$ cat config.mk
export PLATFORM = asap7
export DESIGN_NAME = step_decoder
export DESIGN_NICKNAME = d
export VERILOG_FILES = /design/src/rtl/proc_pkg.sv /design/src/rtl/step_ctrl_rom.sv /design/src/rtl/step_decoder.sv
export SDC_FILE = /design/constraint.sdc
export NUM_CORES = 1
export LEC_CHECK = 0
export BUFFER_PORTS_ARGS = -buffer_cell BUFx4_ASAP7_75t_R
export CAP_MARGIN = 10
export CORE_UTILIZATION = 34
export CORNER = WC
export CTS_BUF_LIST = BUFx8_ASAP7_75t_R
export DETAILED_ROUTE_END_ITERATION = 8
export GPL_TIMING_DRIVEN = 0
export PLACE_DENSITY = 0.64
export SYNTH_ARGS = -nofsm -noshare
export SYNTH_HDL_FRONTEND = slang
export SYNTH_HIERARCHICAL = 1
export SYNTH_MINIMUM_KEEP_SIZE = 0
export SYNTH_SLANG_ARGS = --single-unit
$ cat constraint.sdc
# times in ps, capacitances in fF
create_clock -name clk -period 480 [get_ports clk]
set_input_delay 96 -clock clk [delete_from_list [all_inputs] [get_ports clk]]
set_output_delay 96 -clock clk [all_outputs]
set_load 5 [all_outputs]
$ cat src/rtl/proc_pkg.sv
// Shared definitions for the step decoder: step codes, opcodes,
// ALU selects and the control word bundle.
package proc_pkg;

  localparam int IR_W   = 6;
  localparam int STEP_W = 6;
  localparam int DATA_W = 8;

  localparam logic [STEP_W-1:0] STEP_FETCH1 = 6'd1;
  localparam logic [STEP_W-1:0] STEP_FETCH2 = 6'd2;
  localparam logic [STEP_W-1:0] STEP_FETCH3 = 6'd3;
  localparam logic [STEP_W-1:0] STEP_EXT_LO = 6'd12;
  localparam logic [STEP_W-1:0] STEP_EXT_HI = 6'd35;
  localparam logic [STEP_W-1:0] STEP_ALU_LO = 6'd36;
  localparam logic [STEP_W-1:0] STEP_ALU_HI = 6'd51;
  localparam logic [STEP_W-1:0] STEP_NOP    = 6'd56;
  localparam logic [STEP_W-1:0] STEP_HALT   = 6'd57;

  localparam logic [IR_W-1:0] OP_FETCH = 6'd1;
  localparam logic [IR_W-1:0] OP_LOAD  = 6'd4;
  localparam logic [IR_W-1:0] OP_STORE = 6'd8;
  localparam logic [IR_W-1:0] OP_JUMP  = 6'd12;

  localparam logic [3:0] ALU_PASS = 4'd0;
  localparam logic [3:0] ALU_ADD  = 4'd1;
  localparam logic [3:0] ALU_SUB  = 4'd2;
  localparam logic [3:0] ALU_AND  = 4'd3;

  typedef struct packed {
    logic       ar_load;
    logic       pc_inc;
    logic       pc_load;
    logic       mem_read;
    logic       mem_write;
    logic       acc_load;
    logic       z_update;
    logic [3:0] alu_op;
  } strobe_t;

  typedef struct packed {
    strobe_t strb;
    logic    ir_load;
    logic    halt;
  } ctrl_word_t;

  localparam ctrl_word_t CTRL_NOP = '0;

endpackage

$ cat src/rtl/step_ctrl_rom.sv
// Combinational map from step code to control word.
// Unlisted codes fall through to NOP.
module step_ctrl_rom
  import proc_pkg::*;
(
  input  logic [STEP_W-1:0] code_i,
  output ctrl_word_t        ctrl_o
);

  always_comb begin
    ctrl_o = CTRL_NOP;
    case (code_i) inside
      6'd1, 6'd4, 6'd6, 6'd8, 6'd10, 6'd52:
        ctrl_o.strb.ar_load = 1'b1;
      6'd2, 6'd5, 6'd9: begin
        ctrl_o.strb.mem_read = 1'b1;
        ctrl_o.strb.pc_inc   = 1'b1;
      end
      STEP_FETCH3:
        ctrl_o.ir_load = 1'b1;
      6'd7: begin
        ctrl_o.strb.mem_read = 1'b1;
        ctrl_o.strb.acc_load = 1'b1;
      end
      6'd11:
        ctrl_o.strb.mem_write = 1'b1;
      [STEP_EXT_LO:STEP_EXT_HI]: begin
        if (code_i[0]) ctrl_o.strb.acc_load = 1'b1;
        else           ctrl_o.strb.mem_read = 1'b1;
      end
      [STEP_ALU_LO:STEP_ALU_HI]: begin
        ctrl_o.strb.acc_load = 1'b1;
        ctrl_o.strb.z_update = 1'b1;
        ctrl_o.strb.alu_op   = 4'(code_i - STEP_ALU_LO);
      end
      6'd53:
        ctrl_o.strb.pc_load = 1'b1;
      6'd54:
        ctrl_o.strb.pc_inc = 1'b1;
      6'd55, 6'd58, 6'd59:
        ctrl_o.strb.acc_load = 1'b1;
      STEP_HALT:
        ctrl_o.halt = 1'b1;
      default: ;
    endcase
  end

endmodule

$ cat src/rtl/step_decoder.sv
// Registers the decoded step strobes and owns IR, Z flag and
// the sticky halt flag.
module step_decoder
  import proc_pkg::*;
#(
  parameter int INSTRUCTION_LEN = IR_W,
  parameter int SM_SIG_LEN      = STEP_W,
  parameter int DATA_LEN        = DATA_W
) (
  input  logic                       clk,
  input  logic                       reset,
  input  logic                       start,
  input  logic [SM_SIG_LEN-1:0]      smInput,
  input  logic [INSTRUCTION_LEN-1:0] IRIn,
  input  logic [DATA_LEN-1:0]        mem_data,
  input  logic                       alu_zero,
  output logic [INSTRUCTION_LEN-1:0] IROut,
  output logic                       ar_load,
  output logic                       pc_inc,
  output logic                       pc_load,
  output logic                       mem_read,
  output logic                       mem_write,
  output logic                       acc_load,
  output logic [3:0]                 alu_op,
  output logic                       z_out,
  output logic                       halted
);

  ctrl_word_t ctrl;

  step_ctrl_rom u_rom (
    .code_i (STEP_W'(smInput)),
    .ctrl_o (ctrl)
  );

  logic [INSTRUCTION_LEN-1:0] ir_q, ir_d;
  strobe_t                    strb_q, strb_d;
  logic                       z_q, z_d;
  logic                       halt_q, halt_d;
  logic                       run;
  logic                       unused_mem_hi;

  assign unused_mem_hi = ^mem_data[DATA_LEN-1:INSTRUCTION_LEN];
  assign run = start && !halt_q;

  always_comb begin
    ir_d   = ir_q;
    strb_d = '0;
    z_d    = z_q;
    halt_d = halt_q;
    if (run) begin
      strb_d = ctrl.strb;
      if (ctrl.ir_load)
        ir_d = mem_data[INSTRUCTION_LEN-1:0];
      else if (IRIn != '0)
        ir_d = IRIn;
      // Z samples the ALU during the cycle the z_update strobe is live
      if (strb_q.z_update)
        z_d = alu_zero;
      if (ctrl.halt)
        halt_d = 1'b1;
    end
  end

  always_ff @(posedge clk) begin
    if (reset) begin
      ir_q   <= INSTRUCTION_LEN'(1);
      strb_q <= '0;
      z_q    <= 1'b0;
      halt_q <= 1'b0;
    end else begin
      ir_q   <= ir_d;
      strb_q <= strb_d;
      z_q    <= z_d;
      halt_q <= halt_d;
    end
  end

  assign IROut     = ir_q;
  assign ar_load   = strb_q.ar_load;
  assign pc_inc    = strb_q.pc_inc;
  assign pc_load   = strb_q.pc_load;
  assign mem_read  = strb_q.mem_read;
  assign mem_write = strb_q.mem_write;
  assign acc_load  = strb_q.acc_load;
  assign alu_op    = strb_q.alu_op;
  assign z_out     = z_q;
  assign halted    = halt_q;

endmodule

==> run summary, run 1 <==
post-synthesis sequential area ratio: 0.315
die width: 9.19 µm
FF-to-FF End: IROut[5]$_SDFFE_PP0P_
post-CTS sizing: 0
Setup crit end kind: register
first-pass GRT wire length: 539 µm
worst-margin pin slew: 81.3 ps
R2R setup slack: 181 ps
# H-tree levels: 1
CTS Buf Count: 3
placeable core region: 50.0 µm²
Worst Path Required: 527 ps
crit-path most repeated cell: BUFx6f
net count after synthesis: 179
Hold Path Sink: IROut[0]$_SDFFE_PP1P_
peak supply drop: 1360 µV
Hold Buf Count CTS: 0
Setup WS pre-CTS: -26.1 ps
post-synthesis cell count: 155
P&R area growth vs syn: 32.7%
Main synth FF type: DFFHQNx1
design area: 23.4 µm²
Final ANT Viol Nets: 0
worst reg2reg startpoint: halted$_SDFFE_PP0P_
Lkg Pwr: 323 nW
max-slew violations: 0
nets: 220
Post-synth ARST share: 0
All-Layer GR Usage: 0.0487
clock-pin slew on the worst setup and hold paths: 22 ps
synth unique cells: 29
GR Overflow Total: 0
initial core utilization: 0.352
Inst Count DP: 243
Final WS setup: 47.7 ps
Achievable Freq: 2310 MHz
routed len/inst: 1.28 µm
number of global-route vias before repair: 1,250
max cap viols: 0
Max Buffers Root-to-Sink: 2
Buffers on Ports: 36
yosys warns: 33
setup violators final: 0
Slew headroom: 0.746
Critical Path Slowest Stage Cell: AND4x1
commonest non-fill, non-tap cell in the layout: BUFx4
Ports: 42
layout cell share with drive strength beyond 1: 0.462
RSZ-0062 raised after global routing: false
largest fanout on the critical path: 10
syn avg cell area: 0.114 µm²
Initial DRT Pass Iterations: 3
non-filler instance count after layout: 247
CP Data Arrival Time: 480 ps
via count: 1,316
Crit path largest cell delay: 77 ps
endpoints failing hold: 0
TritonCTS clock tree: built
RD Place Congestion: 0.491
Layout Utilization: 0.467
crit path time final: 432 ps
die area: 84.5 µm²
CP Class: input pin to register
Post-Syn Area: 17.6 µm²
critical hold path startpoint: reset
Startpoint Class: input pin
fin crit share: 0.901
Hold Crit Depth: 2
commonest cells after routing, fill and taps aside: BUFx4 (36), INVx1 (26), DFFHQNx1 (19), AND3x1 (18), AND2x2 (13)
largest net degree at the start of global routing: 11
total wire length: 316 µm
later-pin clock latency in the skew report: 62 ps
clk sink count: 19
Hold Crit Class: input pin to register
die span in y: 9.19 µm
n_diodes: 0
synthesis-stage register bit count: 19
critical-path cell list: BUFx4 > BUFx2 > NOR2x1 > AND4x1 > OR3x1 > OAI21x1 > BUFx6f > NAND2x1 > OA211x2 > BUFx6f
DR iter-0 viols: 60
Reg2Reg Depth: 6
DP HPWL: 258 µm
Cell Pwr Density: 3950 nW/µm²
Setup Total Neg Slack: 0 ps
Root Buffer: BUFx8
# DRC: 0
clk_skew: 1.00 ps
Post-CTS Setup Bufs: 0
status: finished clean
num rows: 26
Avg Vias per Cell: 5.33
placed inst area: 22.8 µm²
==> power by group <==
group          switching [W]  internal [W]
clock network      0.0000113     0.0000169
registers        0.000000777     0.0000387
logic              0.0000109     0.0000133
==> kinds of logic (layout without fill, tap and decap cells) <==
| kind of cell | after synthesis | in the layout | share of synthesized area |
|---|---|---|---|
| AND/OR/NAND/NOR | 60 | 60 | 0.315 |
| buffers and inverters | 45 | 85 | 0.169 |
| AO/OA/AOI/OAI | 28 | 28 | 0.176 |
| flip-flops | 19 | 19 | 0.315 |
| XOR/XNOR | 2 | 2 | 0.0182 |
| adder cells (fa/ha/maj) | 1 | 1 | 0.00746 |
==> stage by stage <==
step | power (W) | hold slack, ps
floorplan | 0.0000580 | 95.4
global placement | 0.0000652 | 98.4
detailed placement | 0.0000652 | 101
CTS | 0.0000928 | 76.4
global route | 0.0000952 | 76.1
finish | 0.0000922 | 77.1
==> layer usage <==
layer | wire length, µm | vias up | share of wire | track usage
M1 | - | 586 | - | -
M2 | 126 | 644 | 0.40 | 0.0989
M3 | 148 | 53 | 0.47 | 0.0949
M4 | 14 | 33 | 0.044 | 0.0124
M5 | 27 | 0 | 0.085 | 0.0323
M6 | 0 | 0 | 0 | 0
M7 | 0 | - | 0 | 0
==> registers in the layout, summed over array words and instances, names as in the netlist <==
register / count
mem_read: 1
halted: 1
acc_load: 1
strb_q: 1
pc_inc: 1
alu_op: 4
IROut: 6
z_out: 1
pc_load: 1
ar_load: 1
mem_write: 1
==> cells in the mapped netlist, types with 5 or more instances <==
| master | number | area, µm² |
|---|---|---|
| OR3x1 | 5 | 0.437 |
| INVx1 | 25 | 1.09 |
| BUFx2 | 11 | 0.802 |
| DFFHQNx1 | 19 | 5.54 |
| AND2x2 | 13 | 1.14 |
| AND3x1 | 18 | 1.57 |
| OA211x2 | 7 | 0.816 |
| AO21x1 | 12 | 1.05 |
| NAND2x1 | 9 | 0.787 |
| BUFx6f | 5 | 0.729 |
==> worst max-delay path, delay by kind of cell <==
family	cells	cell delay [ps]
AND/OR/NAND/NOR	4	160
AO/OA/AOI/OAI	2	69
buffers and inverters	4	151
==> final cells by class <==
cell class / count / area [µm²]
fill: 297 / 26.7
multi-input combinational: 91 / 9.08
sequential: 19 / 5.54
timing repair buffer: 36 / 3.67
buffer: 19 / 1.82
tap: 52 / 1.52
inverter: 26 / 1.15
clock buffer: 3 / 0.525
clock inverter: 1 / 0.0437
==> how the worst max path moves through the flow <==
stage                          start               endpoint  depth (start not counted)  slack, ps
after floorplan           smInput[2]  IROut[1]$_SDFFE_PP0P_                          9         34
final                     smInput[5]  IROut[5]$_SDFFE_PP0P_                         10         48
after detailed placement  smInput[5]  IROut[5]$_SDFFE_PP0P_                         10        -26
after global routing      smInput[5]  IROut[5]$_SDFFE_PP0P_                         10         36
after CTS                 smInput[5]  IROut[5]$_SDFFE_PP0P_                         10         47
after global placement    smInput[5]  IROut[5]$_SDFFE_PP0P_                         10        -25
Power figures use the tool's default switching activity.
==> run 2: changes to the inputs <==
- GPL_TIMING_DRIVEN: 0 -> not set
- PLACE_DENSITY: 0.64 -> not set
- PLACE_DENSITY_LB_ADDON: not set -> 0.05
==> run 2 against run 1 <==
Effect of this change:
- first-iteration DRC count shrank 57%
- via count barely moved
- die area unchanged
- critical endpoint is now IROut[1]$_SDFFE_PP0P_
- cell area decreased by 5.5%
- sequential power hardly changed
- largest power group unchanged
- total power fell by 1.8%
- sequential cell count is the same
- wire length rose by 4.4%
==> run summary, run 2 (synthesized netlist as in run 1, its figures left out) <==
Initial DRT Pass Iterations: 2
max-slew violations: 0
clock-pin slew on the worst setup and hold paths: 24 ps
design area: 22.1 µm²
Buffers on Ports: 39
Buf+Inv Stages, Crit Path: 2
initial core utilization: 0.352
critical-path cell list: BUFx4 > NOR2x1 > AND4x1 > OR3x1 > OAI21x1 > BUFx2 > NAND2x1 > OA211x2
crit path time final: 374 ps
TritonCTS clock tree: built
via count: 1,315
number of global-route vias before repair: 1,285
n_diodes: 0
# H-tree levels: 1
endpoints failing hold: 0
CP Class: input pin to register
placeable core region: 50.0 µm²
later-pin clock latency in the skew report: 62 ps
clk_skew: 0.238 ps
Startpoint Class: input pin
clk sink count: 19
routed len/inst: 1.41 µm
layout cell share with drive strength beyond 1: 0.429
GR Overflow Total: 0
placed inst area: 21.5 µm²
max cap viols: 0
fin crit share: 0.780
Setup crit end kind: register
largest net degree at the start of global routing: 19
Cell Pwr Density: 4100 nW/µm²
R2R setup slack: 138 ps
total wire length: 330 µm
Slew headroom: 0.697
part of the power in the clock network: 0.320
Achievable Freq: 2670 MHz
Post-CTS Setup Bufs: 0
status: finished clean
Switch Pwr: 0.0000233 W
Comb power frac: 0.244
Ports: 42
largest fanout on the critical path: 14
die width: 9.19 µm
All-Layer GR Usage: 0.0486
RD Place Congestion: 0.505
num rows: 26
Top Family by Delay on Critical Path: simple AND/OR/NAND/NOR gates
Max Buffers Root-to-Sink: 2
Crit path largest cell delay: 60 ps
Root Buffer: BUFx8
Largest register FFs: 6
setup violators final: 0
Hold Crit Class: input pin to register
Setup Total Neg Slack: 0 ps
# DRC: 0
commonest non-fill, non-tap cell in the layout: BUFx4
nets: 207
CP Data Arrival Time: 433 ps
post-CTS sizing: 0
Flop pwr share: 0.436
Hold Buf Count CTS: 0
first-pass GRT wire length: 542 µm
worst-margin pin slew: 96.9 ps
CTS Buf Count: 3
DP HPWL: 266 µm
peak supply drop: 1330 µV
P&R area growth vs syn: 25.4%
die area: 84.5 µm²
Final ANT Viol Nets: 0
Worst Path Required: 539 ps
die span in y: 9.19 µm
DR iter-0 viols: 26
RSZ-0062 raised after global routing: false
Cell Int Power: 0.0000670 W
Lkg Pwr: 294 nW
commonest cells after routing, fill and taps aside: BUFx4 (39), INVx1 (25), DFFHQNx1 (19), AND3x1 (18), AND2x2 (13)
sw frac: 0.257
Avg Vias per Cell: 5.62
Critical Path Slowest Stage Cell: BUFx2
run 2: cell count changes in the layout (fill, tap and decap cells not counted):
cell	before	now
BUFx2	11	3
BUFx4	36	39
BUFx3	2	0
INVx1	26	25
BUFx4f	1	0
BUFx6f	5	0
INVx2	1	2
run 2: power by group through the flow:
| stage | combinational, W | sequential, W | clock, W |
|---|---|---|---|
| after global placement | 0.0000221 | 0.0000406 | 0 |
| after global routing | 0.0000232 | 0.0000395 | 0.0000309 |
| final | 0.0000221 | 0.0000395 | 0.0000290 |
| after CTS | 0.0000223 | 0.0000395 | 0.0000295 |
| after floorplan | 0.0000174 | 0.0000406 | 0 |
| after detailed placement | 0.0000222 | 0.0000407 | 0 |
run 2: path summary, 6_finish.rpt:
check / start / end / depth (start not counted)
worst max-delay path: smInput[5] / IROut[1]$_SDFFE_PP0P_ / 8
worst max register to register: halted$_SDFFE_PP0P_ / IROut[1]$_SDFFE_PP0P_ / 5
worst min-delay path: reset / IROut[0]$_SDFFE_PP1P_ / 2
worst min register to register: strb_q[4]$_SDFF_PP0_ / z_out$_SDFFE_PP0P_ / 2
run 2: final cells by class:
type	count	area [µm²]
Multi-Input combinational cell	91	9.08
Tap cell	52	1.52
Clock buffer	3	0.525
Fill cell	264	28.0
Timing Repair Buffer	42	4.20
Clock inverter	1	0.0583
Sequential cell	19	5.54
Inverter	26	1.15
run 2: metal layers:
layer	GRT usage	routed length [µm]	up-vias
M3	0.0831	137	63
M6	0	0	0
M4	0.0223	26	21
M7	0	0	-
M1	-	-	560
M2	0.109	145	671
M5	0.0248	20	0
run 2: metrics by stage:
stage,cells,total power (W),hold slack [ps],util,worst slack (ps)
detailed placement,230,0.0000629,99.8,0.429,36.8
global placement,230,0.0000628,97.8,0.429,40.1
global route,234,0.0000936,75.2,0.441,89.7
floorplan,155,0.0000580,95.4,-,34.5
finish,234,0.0000906,75.1,0.441,106
CTS,234,0.0000913,75.2,0.441,106
run 2: worst register-to-register path, stage delays in order (launching register included):
cell and delay (ps):
DFFHQNx1 88, AND2x2 63, OAI21x1 58, BUFx2 58
NAND2x1 19, OA211x2 41
==> run 3: changes to the inputs <==
- clock period: 480 -> 307 ps (I/O delays scaled with it)
==> run 3 against run 2 <==
Effect of this change:
- critical path depth down 6
- hold slack got worse by 34 ps
- clock power up 56%
- sequential power is 56% higher
- core utilization is 3.6 points higher
==> run summary, run 3 (synthesized netlist as in run 1, its figures left out) <==
status: finished clean
Lkg Pwr: 324 nW
number of global-route vias before repair: 1,405
commonest non-fill, non-tap cell in the layout: BUFx4
crit path to: halted
global route hottest layer: M2
Hold Crit Class: input pin to register
routed len/inst: 1.36 µm
CP Data Arrival Time: 225 ps
max cap viols: 0
DR iter-0 viols: 21
die area: 84.5 µm²
FF-to-FF End: IROut[3]$_SDFFE_PP0P_
CP Launch Point: halted$_SDFFE_PP0P_
n_diodes: 0
setup violators final: 0
fin crit share: 0.932
Max Buffers Root-to-Sink: 2
# H-tree levels: 1
Achievable Freq: 3490 MHz
die width: 9.19 µm
via count: 1,387
All-Layer GR Usage: 0.0517
CTS Buf Count: 3
clk_skew: 0.529 ps
num rows: 26
clock-pin slew on the worst setup and hold paths: 23 ps
critical-path cell list: INVx1 > BUFx4
endpoints failing hold: 0
Buffers on Ports: 39
peak supply drop: 1640 µV
# DRC: 0
crit path time final: 286 ps
total wire length: 343 µm
final hold slack: 41.1 ps
post-CTS sizing: 0
Worst Path Required: 246 ps
Root Buffer: BUFx8
Hold Buf Count CTS: 0
RSZ-0062 raised after global routing: false
M2 GRT Util: 0.113
M3 usage: 0.0979
Crit path largest cell delay: 89 ps
initial core utilization: 0.352
first-pass GRT wire length: 582 µm
Initial DRT Pass Iterations: 4
die span in y: 9.19 µm
Slew headroom: 0.730
largest fanout on the critical path: 3
max-slew violations: 0
R2R setup slack: 43 ps
worst reg2reg startpoint: halted$_SDFFE_PP0P_
largest net degree at the start of global routing: 19
Reg2Reg Depth: 5
Startpoint Class: register
Setup crit end kind: primary output
CP Class: register to primary output
Avg Vias per Cell: 5.48
Largest register FFs: 6
P&R area growth vs syn: 35.5%
Post-CTS Setup Bufs: 0
DP HPWL: 288 µm
worst-margin pin slew: 86.6 ps
commonest cells after routing, fill and taps aside: BUFx4 (39), INVx1 (24), DFFHQNx1 (19), AND3x1 (18), BUFx2 (17)
Critical Path Slowest Stage Cell: DFFHQNx1
GR Overflow Total: 0
layout cell share with drive strength beyond 1: 0.502
later-pin clock latency in the skew report: 62 ps
RD Place Congestion: 0.496
placeable core region: 50.0 µm²
GR Util M4: 0.0209
nets: 226
fillcell total: 284
Ports: 42
Power Total: 0.000146 W
clk sink count: 19
TritonCTS clock tree: built
Final ANT Viol Nets: 0
Cell Pwr Density: 6110 nW/µm²
## run 3: layer usage
metal | routed length, µm | vias up | part of all wire
M1 | - | 598 | -
M2 | 148 | 707 | 0.43
M3 | 151 | 62 | 0.44
M4 | 27 | 20 | 0.079
M5 | 16 | 0 | 0.047
M6 | 0 | 0 | 0
M7 | 0 | - | 0
## run 3: worst min-delay path by stage
| stage | start | end | slack, ps | depth (start not counted) |
|---|---|---|---|---|
| detailed placement | z_out$_SDFFE_PP0P_ | z_out$_SDFFE_PP0P_ | 100 | 2 |
| global route | reset | IROut[0]$_SDFFE_PP1P_ | 40 | 2 |
| finish | reset | IROut[0]$_SDFFE_PP1P_ | 41 | 2 |
| CTS | reset | IROut[0]$_SDFFE_PP1P_ | 40 | 2 |
| global placement | z_out$_SDFFE_PP0P_ | z_out$_SDFFE_PP0P_ | 98 | 2 |
| floorplan | reset | IROut[0]$_SDFFE_PP1P_ | 70 | 1 |
## run 3: layout make-up
| class | instances | area [µm²] | share of cell area |
|---|---|---|---|
| inverter | 26 | 1.17 | 0.0489 |
| multi-input combinational | 91 | 9.21 | 0.386 |
| clock buffer | 3 | 0.525 | 0.0220 |
| tap | 52 | 1.52 | 0.0636 |
| clock inverter | 1 | 0.0583 | 0.00244 |
| timing repair buffer | 61 | 5.83 | 0.244 |
| sequential | 19 | 5.54 | 0.232 |
## run 3: worst max-delay path: cells and delay by family, from the launching register on
family   cells  cell delay [ps]
flops        1               89
buf+inv      2               74
## run 3: power by group
group,switching [W],internal [W]
combinational,0.0000177,0.0000209
sequential,0.00000119,0.0000604
clock,0.0000185,0.0000267
total,0.0000373,0.000108
## run 3: through the flow
| stage | utilization | worst slack (ps) | setup TNS (ps) | area [µm²] | std cells |
|---|---|---|---|---|---|
| 5_1_grt | 0.477 | 13.1 | 0 | 23.9 | 253 |
| 2_1_floorplan | - | -67.7 | -330 | 18.2 | 155 |
| 3_5_place_dp | 0.465 | -47.8 | -533 | 23.3 | 249 |
| 6_report | 0.477 | 20.8 | 0 | 23.9 | 253 |
| 3_3_place_gp | 0.465 | -45.5 | -502 | 23.3 | 249 |
| 4_1_cts | 0.477 | 17.8 | 0 | 23.9 | 253 |
